**config.mk**
```make
export PLATFORM = asap7
export DESIGN_NAME = jtag_tap_controller
export DESIGN_NICKNAME = d
export VERILOG_FILES = /design/src/rtl/jtag_tap_controller.sv
export SDC_FILE = /design/constraint.sdc
export NUM_CORES = 1
export LEC_CHECK = 0
export BUFFER_PORTS_ARGS = -buffer_cell BUFx2_ASAP7_75t_R
export CAP_MARGIN = 20
export CORE_MARGIN = 2
export CORE_UTILIZATION = 40
export CORNER = TC
export DETAILED_ROUTE_END_ITERATION = 8
export GPL_TIMING_DRIVEN = 0
export PLACE_DENSITY_LB_ADDON = 0.25
export SLEW_MARGIN = 30
export SYNTH_ARGS = -nofsm -noshare
export SYNTH_HDL_FRONTEND = slang
export SYNTH_SLANG_ARGS = --single-unit
```
**constraint.sdc**
```tcl
# times in ps, capacitances in fF
create_clock -name tck -period 245 [get_ports tck]
set_clock_uncertainty 10 [all_clocks]
set_input_delay 12.25 -clock tck [delete_from_list [all_inputs] [get_ports tck]]
set_output_delay 12.25 -clock tck [all_outputs]
set_load 1 [all_outputs]
```
**src/rtl/jtag_tap_controller.sv**
```systemverilog
// IEEE 1149.1 TAP controller: 16-state FSM on tck rising edges. Scan-chain
// control strobes are re-timed on tck falling edges so gated clocks stay glitch-free.
module jtag_tap_controller (
   input  logic       tck,
   input  logic       trstn,
   input  logic       tms,
   output logic [3:0] tap_state,
   output logic       clockir,
   output logic       shiftir,
   output logic       updateir,
   output logic       clockdr,
   output logic       shiftdr,
   output logic       updatedr,
   output logic       reset_n,
   output logic       select,
   output logic       enable
);

   typedef enum logic [3:0] {
      ST_EX2DR   = 4'h0,
      ST_EX1DR   = 4'h1,
      ST_SHDR    = 4'h2,
      ST_PAUSEDR = 4'h3,
      ST_SELIR   = 4'h4,
      ST_UPDDR   = 4'h5,
      ST_CAPDR   = 4'h6,
      ST_SELDR   = 4'h7,
      ST_EX2IR   = 4'h8,
      ST_EX1IR   = 4'h9,
      ST_SHIR    = 4'hA,
      ST_PAUSEIR = 4'hB,
      ST_RTI     = 4'hC,
      ST_UPDIR   = 4'hD,
      ST_CAPIR   = 4'hE,
      ST_TLR     = 4'hF
   } tap_state_e;

   tap_state_e state_q, state_d;

   logic shiftir_q,  shiftir_d;
   logic shiftdr_q,  shiftdr_d;
   logic updateir_q, updateir_d;
   logic updatedr_q, updatedr_d;
   logic clkir_en_q, clkir_en_d;
   logic clkdr_en_q, clkdr_en_d;
   logic reset_n_q,  reset_n_d;
   logic select_q,   select_d;
   logic enable_q,   enable_d;

   // NOTE: sequential state uses non-blocking assignments so every flop samples
   // pre-edge values; blocking here would create order-dependent simulation races.
   always_ff @(posedge tck or negedge trstn) begin
      if (!trstn) begin
         state_q <= ST_TLR;
      end else begin
         state_q <= state_d;
      end
   end

   // NOTE: every combinational output gets a default before the case so no
   // path leaves it unassigned, which would otherwise infer a latch.
   always_comb begin
      state_d = state_q;
      case (state_q)
         ST_TLR:     state_d = tms ? ST_TLR   : ST_RTI;
         ST_RTI:     state_d = tms ? ST_SELDR : ST_RTI;
         ST_SELDR:   state_d = tms ? ST_SELIR : ST_CAPDR;
         ST_CAPDR:   state_d = tms ? ST_EX1DR : ST_SHDR;
         ST_SHDR:    state_d = tms ? ST_EX1DR : ST_SHDR;
         ST_EX1DR:   state_d = tms ? ST_UPDDR : ST_PAUSEDR;
         ST_PAUSEDR: state_d = tms ? ST_EX2DR : ST_PAUSEDR;
         ST_EX2DR:   state_d = tms ? ST_UPDDR : ST_SHDR;
         ST_UPDDR:   state_d = tms ? ST_SELDR : ST_RTI;
         ST_SELIR:   state_d = tms ? ST_TLR   : ST_CAPIR;
         ST_CAPIR:   state_d = tms ? ST_EX1IR : ST_SHIR;
         ST_SHIR:    state_d = tms ? ST_EX1IR : ST_SHIR;
         ST_EX1IR:   state_d = tms ? ST_UPDIR : ST_PAUSEIR;
         ST_PAUSEIR: state_d = tms ? ST_EX2IR : ST_PAUSEIR;
         ST_EX2IR:   state_d = tms ? ST_UPDIR : ST_SHIR;
         ST_UPDIR:   state_d = tms ? ST_SELDR : ST_RTI;
         default:    state_d = ST_TLR;
      endcase
   end

   always_comb begin
      shiftir_d  = (state_q == ST_SHIR);
      shiftdr_d  = (state_q == ST_SHDR);
      updateir_d = (state_q == ST_UPDIR);
      updatedr_d = (state_q == ST_UPDDR);
      clkir_en_d = (state_q == ST_CAPIR) || (state_q == ST_SHIR);
      clkdr_en_d = (state_q == ST_CAPDR) || (state_q == ST_SHDR);
      reset_n_d  = (state_q != ST_TLR);
      select_d   = state_q inside {ST_SELIR, ST_CAPIR, ST_SHIR, ST_EX1IR,
                                   ST_PAUSEIR, ST_EX2IR, ST_UPDIR};
      enable_d   = (state_q == ST_SHIR) || (state_q == ST_SHDR);
   end

   // Falling-edge retiming keeps the clock enables stable while tck is high.
   always_ff @(negedge tck or negedge trstn) begin
      if (!trstn) begin
         shiftir_q  <= 1'b0;
         shiftdr_q  <= 1'b0;
         updateir_q <= 1'b0;
         updatedr_q <= 1'b0;
         clkir_en_q <= 1'b0;
         clkdr_en_q <= 1'b0;
         reset_n_q  <= 1'b0;
         select_q   <= 1'b0;
         enable_q   <= 1'b0;
      end else begin
         shiftir_q  <= shiftir_d;
         shiftdr_q  <= shiftdr_d;
         updateir_q <= updateir_d;
         updatedr_q <= updatedr_d;
         clkir_en_q <= clkir_en_d;
         clkdr_en_q <= clkdr_en_d;
         reset_n_q  <= reset_n_d;
         select_q   <= select_d;
         enable_q   <= enable_d;
      end
   end

   assign tap_state = state_q;
   assign clockir   = tck & clkir_en_q;
   assign clockdr   = tck & clkdr_en_q;
   assign shiftir   = shiftir_q;
   assign shiftdr   = shiftdr_q;
   assign updateir  = updateir_q;
   assign updatedr  = updatedr_q;
   assign reset_n   = reset_n_q;
   assign select    = select_q;
   assign enable    = enable_q;

endmodule

```
Word level (Yosys, flattened, before mapping)
Cells that the tools add are included.
{"block": "word_totals", "input_bits": 3, "regBits": 13, "wordCells": 49}
{"block": "op_classes", "eq_ne": 16, "n_bitwise": 2, "muxes": 13, "n_reduce_logical": 8}
{"operator": "4-bit one-hot mux with 12 select lines", "count": 1}
{"operator": "4-bit == test, second input constant", "count": 8}
{"operator": "4-bit by 3-bit == test with 1-bit output, second input constant", "count": 4}
{"operator": "2-bit 2-to-1 mux", "count": 6}
{"operator": "3-bit 2-to-1 mux", "count": 4}
{"operator": "4-bit by 2-bit == test with 1-bit output, second input constant", "count": 2}
{"operator": "7-bit nonzero test", "count": 1}
{"operator": "4-bit by 1-bit == test with 1-bit output, second input constant", "count": 1}
{"operator": "4-bit logical NOT", "count": 1}
{"operator": "4-bit 2-to-1 mux", "count": 1}
{"operator": "4-bit != test, second input constant", "count": 1}
{"operator": "2-bit OR reduction", "count": 2}
{"operator": "1-bit logical OR", "count": 3}
{"operator": "3-bit OR reduction", "count": 1}
{"operator": "1-bit bitwise AND", "count": 2}
{"operator": "1-bit 2-to-1 mux", "count": 1}

Depth between registers and ports, before layout
Gate-level depths: netlist (run 1).
{"block": "depth", "word_depth": 3, "depth_mapped": 4}

==> impl_summary.log, run 1 <==
[metrics] number of standard cells after synthesis: 59
[metrics] Mean Syn Cell Area: 0.157 µm²
[metrics] Clock Root Buffer: BUFx2
[metrics] Clk Latency, worst-skew pair: 45 ps
[metrics] Final #Nets: around 120
[metrics] post-route core utilization: between 60% and 70%
[metrics] CP Launch Type: register
[metrics] number of standard-cell rows in the floorplan: 17
[metrics] number of buffers added on ports: 15
[metrics] number of search-and-repair iterations in the first detailed-routing pass: 2
[metrics] remaining routing DRC violations: 0
[metrics] crit path DAT: 202 ps
[metrics] complex-gate fraction of the synthesized area: between 10% and 20%
[metrics] ratio of cells with drive above 1 in the final layout: approximately half
[metrics] width of the die: 8.82 µm
[metrics] top-level I/O count: 16
[metrics] cell area after synthesis: slightly above 9 µm²
[metrics] count of state elements after synthesis: 13
[metrics] detailed-routed wire length on M3: about 83 µm
[metrics] initial DRC count: 25
[metrics] Die Footprint: 77.8 µm²
[metrics] remaining antenna violation count: 0
[metrics] H-tree depth reported by CTS: 1
[metrics] buffers from clock root to sink, at most: 2
[metrics] TritonCTS clock tree: done
[metrics] number of max-capacitance violations reported: 0
[metrics] crit-path max FO: 6
[metrics] classification of the worst-slack hold path: in2async
[metrics] TritonCTS Buffers: 3
[metrics] maximum number of pins on one net before global-route repair: 11
[metrics] post-detailed-placement half-perimeter wirelength: ~120 µm
[metrics] static power due to leakage: 11.7 nW
[metrics] Power, Total: between 0.4 and 0.5 mW
[metrics] number of endpoints with negative hold slack in the final report: 0
[metrics] vertical die dimension: between 8 and 9 µm
[metrics] starting density of the core: 42.6%
[metrics] all-layer global routing usage: 3.16%
[metrics] power density over the cells: between 20,000 and 30,000 mW/mm²
[metrics] total number of vias: 692
[metrics] last weighted congestion value of the routability-driven placer: ~0.48
[metrics] count of warnings emitted by yosys: 1
[metrics] post-synthesis share of cell area spent on full adders, half adders and majority gates: 0%
[metrics] Post-Place Worst Slack: -59.8 ps
[metrics] total global routing overflow: 0
[metrics] area added between synthesis and finish: 61.2%
[metrics] slew of the pin with the lowest slew margin: between 40 and 50 ps
[metrics] sort of element at the end of the critical path: register
[metrics] area fraction in and, or, nand and nor cells after synthesis: roughly a fifth
[metrics] Distinct cells, synth: 23
[metrics] Placeable Area: roughly 22 µm²
[metrics] sum of routed wire length over all layers: roughly 180 µm
[metrics] Required @ worst endpoint: around 150 ps
[metrics] global-route wire length before repair: between 300 and 400 µm
[metrics] largest family of logic cells by synthesized area: simple AND/OR/NAND/NOR gates
[metrics] post-DR wirelength/cell: roughly 1.2 µm
[metrics] Final setup viols: 20
[metrics] failing checks: setup timing
[metrics] setup repair after global routing missed its margin: yes
[metrics] total routed wire length on the M2 layer: roughly 67 µm
[metrics] most common cell after layout, fill and taps aside: BUFx3
[metrics] cell area after placement: around 12 µm²
[metrics] M4 WL post-DR: ~18 µm
[metrics] relative slew slack: about 86%
[metrics] proportion of synthesized chip area in sequential cells: a little over half
[metrics] xor-xnor portion of the synthesized cell area: 0%
[metrics] largest voltage drop on the vdd net: 9.04 mV
[metrics] final setup margin: -50.8 ps
[metrics] commonest cells after routing, fill and taps aside: BUFx3 (20), INVx1 (19), BUFx2 (14)
[metrics] Inserted Diodes: 0
[metrics] max-slew violations: 0
[metrics] run status: finished with violations
[metrics] vias in the first global route: between 600 and 700
[metrics] cell area after layout: around 15 µm²
[metrics] Clock transition at path regs: 31 ps
[metrics] vias per cell: 4.52
[metrics] Crit Path Class: reg2reg
==> worst paths after layout <==
path	slack [ps]	to	depth (start not counted)	start
worst min register to register	69	tap_state[1]	2	tap_state[2]
worst max-delay path	-51	select	3	tap_state[1]
worst max register to register	-51	select	3	tap_state[1]
max in group asynchronous	128	clkir_en_q	2	trstn
min in group tck	6	tap_state[1]	4	tms
worst min-delay path	3	tap_state[0]	3	trstn
==> per-stage QoR <==
step	setup TNS [ps]	hold slack (ps)	instances
finish	-717	2.66	153
global route	-799	3.88	153
CTS	-718	2.96	147
detailed placement	-363	21.2	120
global placement	-359	20.7	120
floorplan	-317	-24.4	71
==> per-layer routing <==
| layer | vias up | part of all wire, % | global-route usage, % |
|---|---|---|---|
| M1 | 292 | - | - |
| M2 | 357 | 37 | 5.64 |
| M3 | 33 | 46 | 5.85 |
| M4 | 10 | 9.9 | 1.63 |
| M5 | 0 | 7.7 | 2.55 |
| M6 | 0 | 0 | 0 |
| M7 | - | 0 | 0 |
==> worst max-delay path, stage by stage, from the launching register on <==
cell         delay (ps)
DFFASRHQNx1          75
BUFx3                32
AND2x2               21
AO221x2              30
==> power breakdown <==
group / total, mW / leakage, nW / switching [mW] / internal (mW)
registers: 0.0997 / 2.16 / 0.0114 / 0.0883
logic: 0.237 / 8.41 / 0.0972 / 0.140
clock network: 0.0750 / 1.09 / 0.0427 / 0.0323
total: 0.412 / 11.7 / 0.151 / 0.261
==> synth_stat cells, drive strengths merged <==
cell type | count | area, µm²
OA21 | 2 | 0.204
INV | 13 | 0.787
DFFASRHQN | 13 | 4.93
OR3 | 1 | 0.0875
AO21 | 4 | 0.350
AOI221 | 1 | 0.204
AND3 | 6 | 0.656
NOR2 | 4 | 0.350
AO221 | 1 | 0.160
NAND2 | 1 | 0.0875
OA211 | 2 | 0.233
OR4 | 1 | 0.117
BUF | 4 | 0.627
AND4 | 1 | 0.102
AND2 | 4 | 0.350
TIEHI | 1 | 0.0437
==> registers in the layout, summed over array words and instances, names as in the netlist <==
name        flops
updateir        1
select          1
enable          1
shiftdr         1
clkdr_en_q      1
reset_n         1
clkir_en_q      1
shiftir         1
updatedr        1
tap_state       4
==> logic make-up (layout without fill, tap and decap cells) <==
kind of cell,Yosys count,count (layout)
other,1,13
and+or+nand+nor,18,18
AOI/OAI and AO/OA,10,10
buffers and inverters,17,65
DFF,13,13
==> layout make-up <==
cell class / instances / area [µm²]
buffer: 4 / 0.612
clock buffer: 6 / 0.510
clock inverter: 11 / 0.481
fill: 124 / 6.84
inverter: 12 / 0.773
multi-input combinational: 28 / 3.24
sequential: 13 / 4.93
tap: 34 / 0.991
tie: 13 / 0.569
timing repair buffer: 32 / 2.87
==> what timing repair did <==
action | in CTS | in global routing
setup buffers | 9 | 5
gates resized for setup | 10 | 5
hold buffers | 4 | 0
hold endpoints to repair | 7 | 0
gates cloned | 0 | 1
setup endpoints to repair | 20 | 20
pin swaps | 5 | 0
(Power assumes the default switching activity.)
==> run 2, diff against run 1 <==
clock period = 380 ps   (was 245 ps; I/O delays follow)
==> run 2 against run 1 <==
Against the previous run:
- the flow now finishes without violations
- count of clock-buffer cells in the layout stayed put
- critical path depth stayed put
- via count is 10% lower
- critical path type unchanged
- critical endpoint unchanged
==> impl_summary.log, run 2 (synthesis results as in run 1) <==
[metrics] power density over the cells: 16,600 mW/mm²
[metrics] TritonCTS Buffers: 3
[metrics] Final #Nets: 108
[metrics] starting density of the core: a little over two fifths
[metrics] TritonCTS clock tree: done
[metrics] top-level I/O count: 16
[metrics] Post-CTS Setup Inserts: 0
[metrics] relative contribution of sequential cells to total power: between 20% and 30%
[metrics] H-tree depth reported by CTS: 1
[metrics] max-slew violations: 0
[metrics] vertical die dimension: around 9 µm
[metrics] vias per cell: between 4 and 5
[metrics] Clk Latency, worst-skew pair: 45 ps
[metrics] Placeable Area: around 22 µm²
[metrics] ratio of cells with drive above 1 in the final layout: 41.3%
[metrics] hold-fix buffer count after cts: 4
[metrics] sum of routed wire length over all layers: around 170 µm
[metrics] number of search-and-repair iterations in the first detailed-routing pass: 2
[metrics] static power due to leakage: slightly below 9 nW
[metrics] post-route core utilization: ~60%
[metrics] crit-path max FO: 10
[metrics] CP Launch Type: register
[metrics] switching power as a share of total power: between 30% and 40%
[metrics] setup repair after global routing missed its margin: no
[metrics] total global routing overflow: 0
[metrics] Post-CTS Resized: 0
[metrics] number of standard-cell rows in the floorplan: 17
[metrics] remaining antenna violation count: 0
[metrics] post-detailed-placement half-perimeter wirelength: roughly 120 µm
[metrics] cell area after placement: approximately 12 µm²
[metrics] Min-Delay Path Depth: 3
[metrics] reg2reg path depth: 3
[metrics] post-DR wirelength/cell: between 1 and 1.5 µm
[metrics] cell area after layout: between 10 and 15 µm²
[metrics] crit path DAT: between 200 and 250 ps
[metrics] P_int: between 0.1 and 0.15 mW
[metrics] part of the power in the clock network: between 20% and 30%
[metrics] vias in the first global route: about 640
[metrics] width of the die: slightly below 9 µm
[metrics] area added between synthesis and finish: 39.6%
[metrics] Crit Path Class: reg2reg
[metrics] run status: complete, no violations
[metrics] global-route wire length before repair: around 280 µm
[metrics] Die Footprint: approximately 80 µm²
[metrics] initial DRC count: 55
[metrics] final setup margin: roughly 4.6 ps
[metrics] Clock Root Buffer: BUFx2
[metrics] number of max-capacitance violations reported: 0
[metrics] largest voltage drop on the vdd net: 5.30 mV
[metrics] Required @ worst endpoint: approximately 220 ps
[metrics] total number of vias: between 600 and 700
[metrics] Inserted Diodes: 0
[metrics] commonest cells after routing, fill and taps aside: BUFx2 (23), INVx1 (19), DFFASRHQNx1 (13), TIEHIx1 (13)
[metrics] remaining routing DRC violations: 0
[metrics] number of buffers added on ports: 15
[metrics] number of endpoints with negative hold slack in the final report: 0
[metrics] Final setup viols: 0
[metrics] last weighted congestion value of the routability-driven placer: around 0.49
[metrics] slew of the pin with the lowest slew margin: ~44 ps
[metrics] reported net switching power: 0.0852 mW
[metrics] all-layer global routing usage: between 2 and 3%
[metrics] maximum number of pins on one net before global-route repair: 11
[metrics] most common cell after layout, fill and taps aside: BUFx2
[metrics] relative slew slack: between 80% and 90%
[metrics] Post-Place Worst Slack: -0.788 ps
[metrics] Clock transition at path regs: ~30 ps
[metrics] combinational share of power: 48.2%
[metrics] number of flip-flops under the largest register name: 4
[metrics] buffers from clock root to sink, at most: 2
[metrics] classification of the worst-slack hold path: in2reg
[metrics] sort of element at the end of the critical path: register
run 2: changes by cell type in the layout (fill, tap and decap cells not counted):
cell     previous run  this run
NOR2x1              3         4
AND3x4              2         1
INVx4               1         2
BUFx3              20         0
BUFx12              1         0
INVx6               1         0
BUFx12f             0         1
AND2x2              1         4
AND3x2              0         1
AND2x4              3         0
NOR2x2              1         0
BUFx2              14        23
BUFx6f              6         2
run 2: final timing paths:
check                        startpoint      endpoint  slack [ps]
max                        tap_state[1]        select           5
min                                 tms  tap_state[0]           5
max reg2reg                tap_state[1]        select           5
min reg2reg                tap_state[2]  tap_state[1]          69
max in group asynchronous         trstn    clkir_en_q         188
min in group asynchronous         trstn  tap_state[0]           9
run 2: final cells by class:
| type | instances | area, µm² |
|---|---|---|
| fill | 126 | 8.85 |
| sequential | 13 | 4.93 |
| multi-input combinational | 28 | 2.90 |
| timing repair buffer | 17 | 1.24 |
| tap | 34 | 0.991 |
| inverter | 12 | 0.744 |
| buffer | 4 | 0.627 |
| tie | 13 | 0.569 |
| clock buffer | 6 | 0.481 |
| clock inverter | 11 | 0.481 |
run 2: worst max-delay path, stage by stage, from the launching register on:
cell and delay, ps:
DFFASRHQNx1 75, BUFx2 39, AND2x2 25, AO221x2 30
run 2: metrics by stage:
stage | hold slack [ps] | instances | power [mW] | setup TNS, ps
final | 4.63 | 138 | 0.216 | 0
after global placement | 27.0 | 120 | 0.181 | -0.812
after floorplan | -17.7 | 71 | 0.157 | 0
after CTS | 3.06 | 138 | 0.218 | 0
after detailed placement | 27.9 | 120 | 0.182 | -0.788
after global routing | 0.769 | 138 | 0.226 | 0
run 2: power by group through the flow:
stage / sequential, mW / clock, mW / combinational [mW]
CTS: 0.0646 / 0.0482 / 0.105
global placement: 0.0652 / 0.0122 / 0.104
finish: 0.0645 / 0.0472 / 0.104
detailed placement: 0.0655 / 0.0122 / 0.104
global route: 0.0651 / 0.0513 / 0.109
floorplan: 0.0649 / 0.0102 / 0.0817
run 2: metal layers:
metal / wire, µm / track usage [%]
M7: 0 / 0
M6: 0 / 0
M5: 9 / 2.50
M4: 20 / 1.68
M3: 67 / 4.19
M2: 68 / 6.37
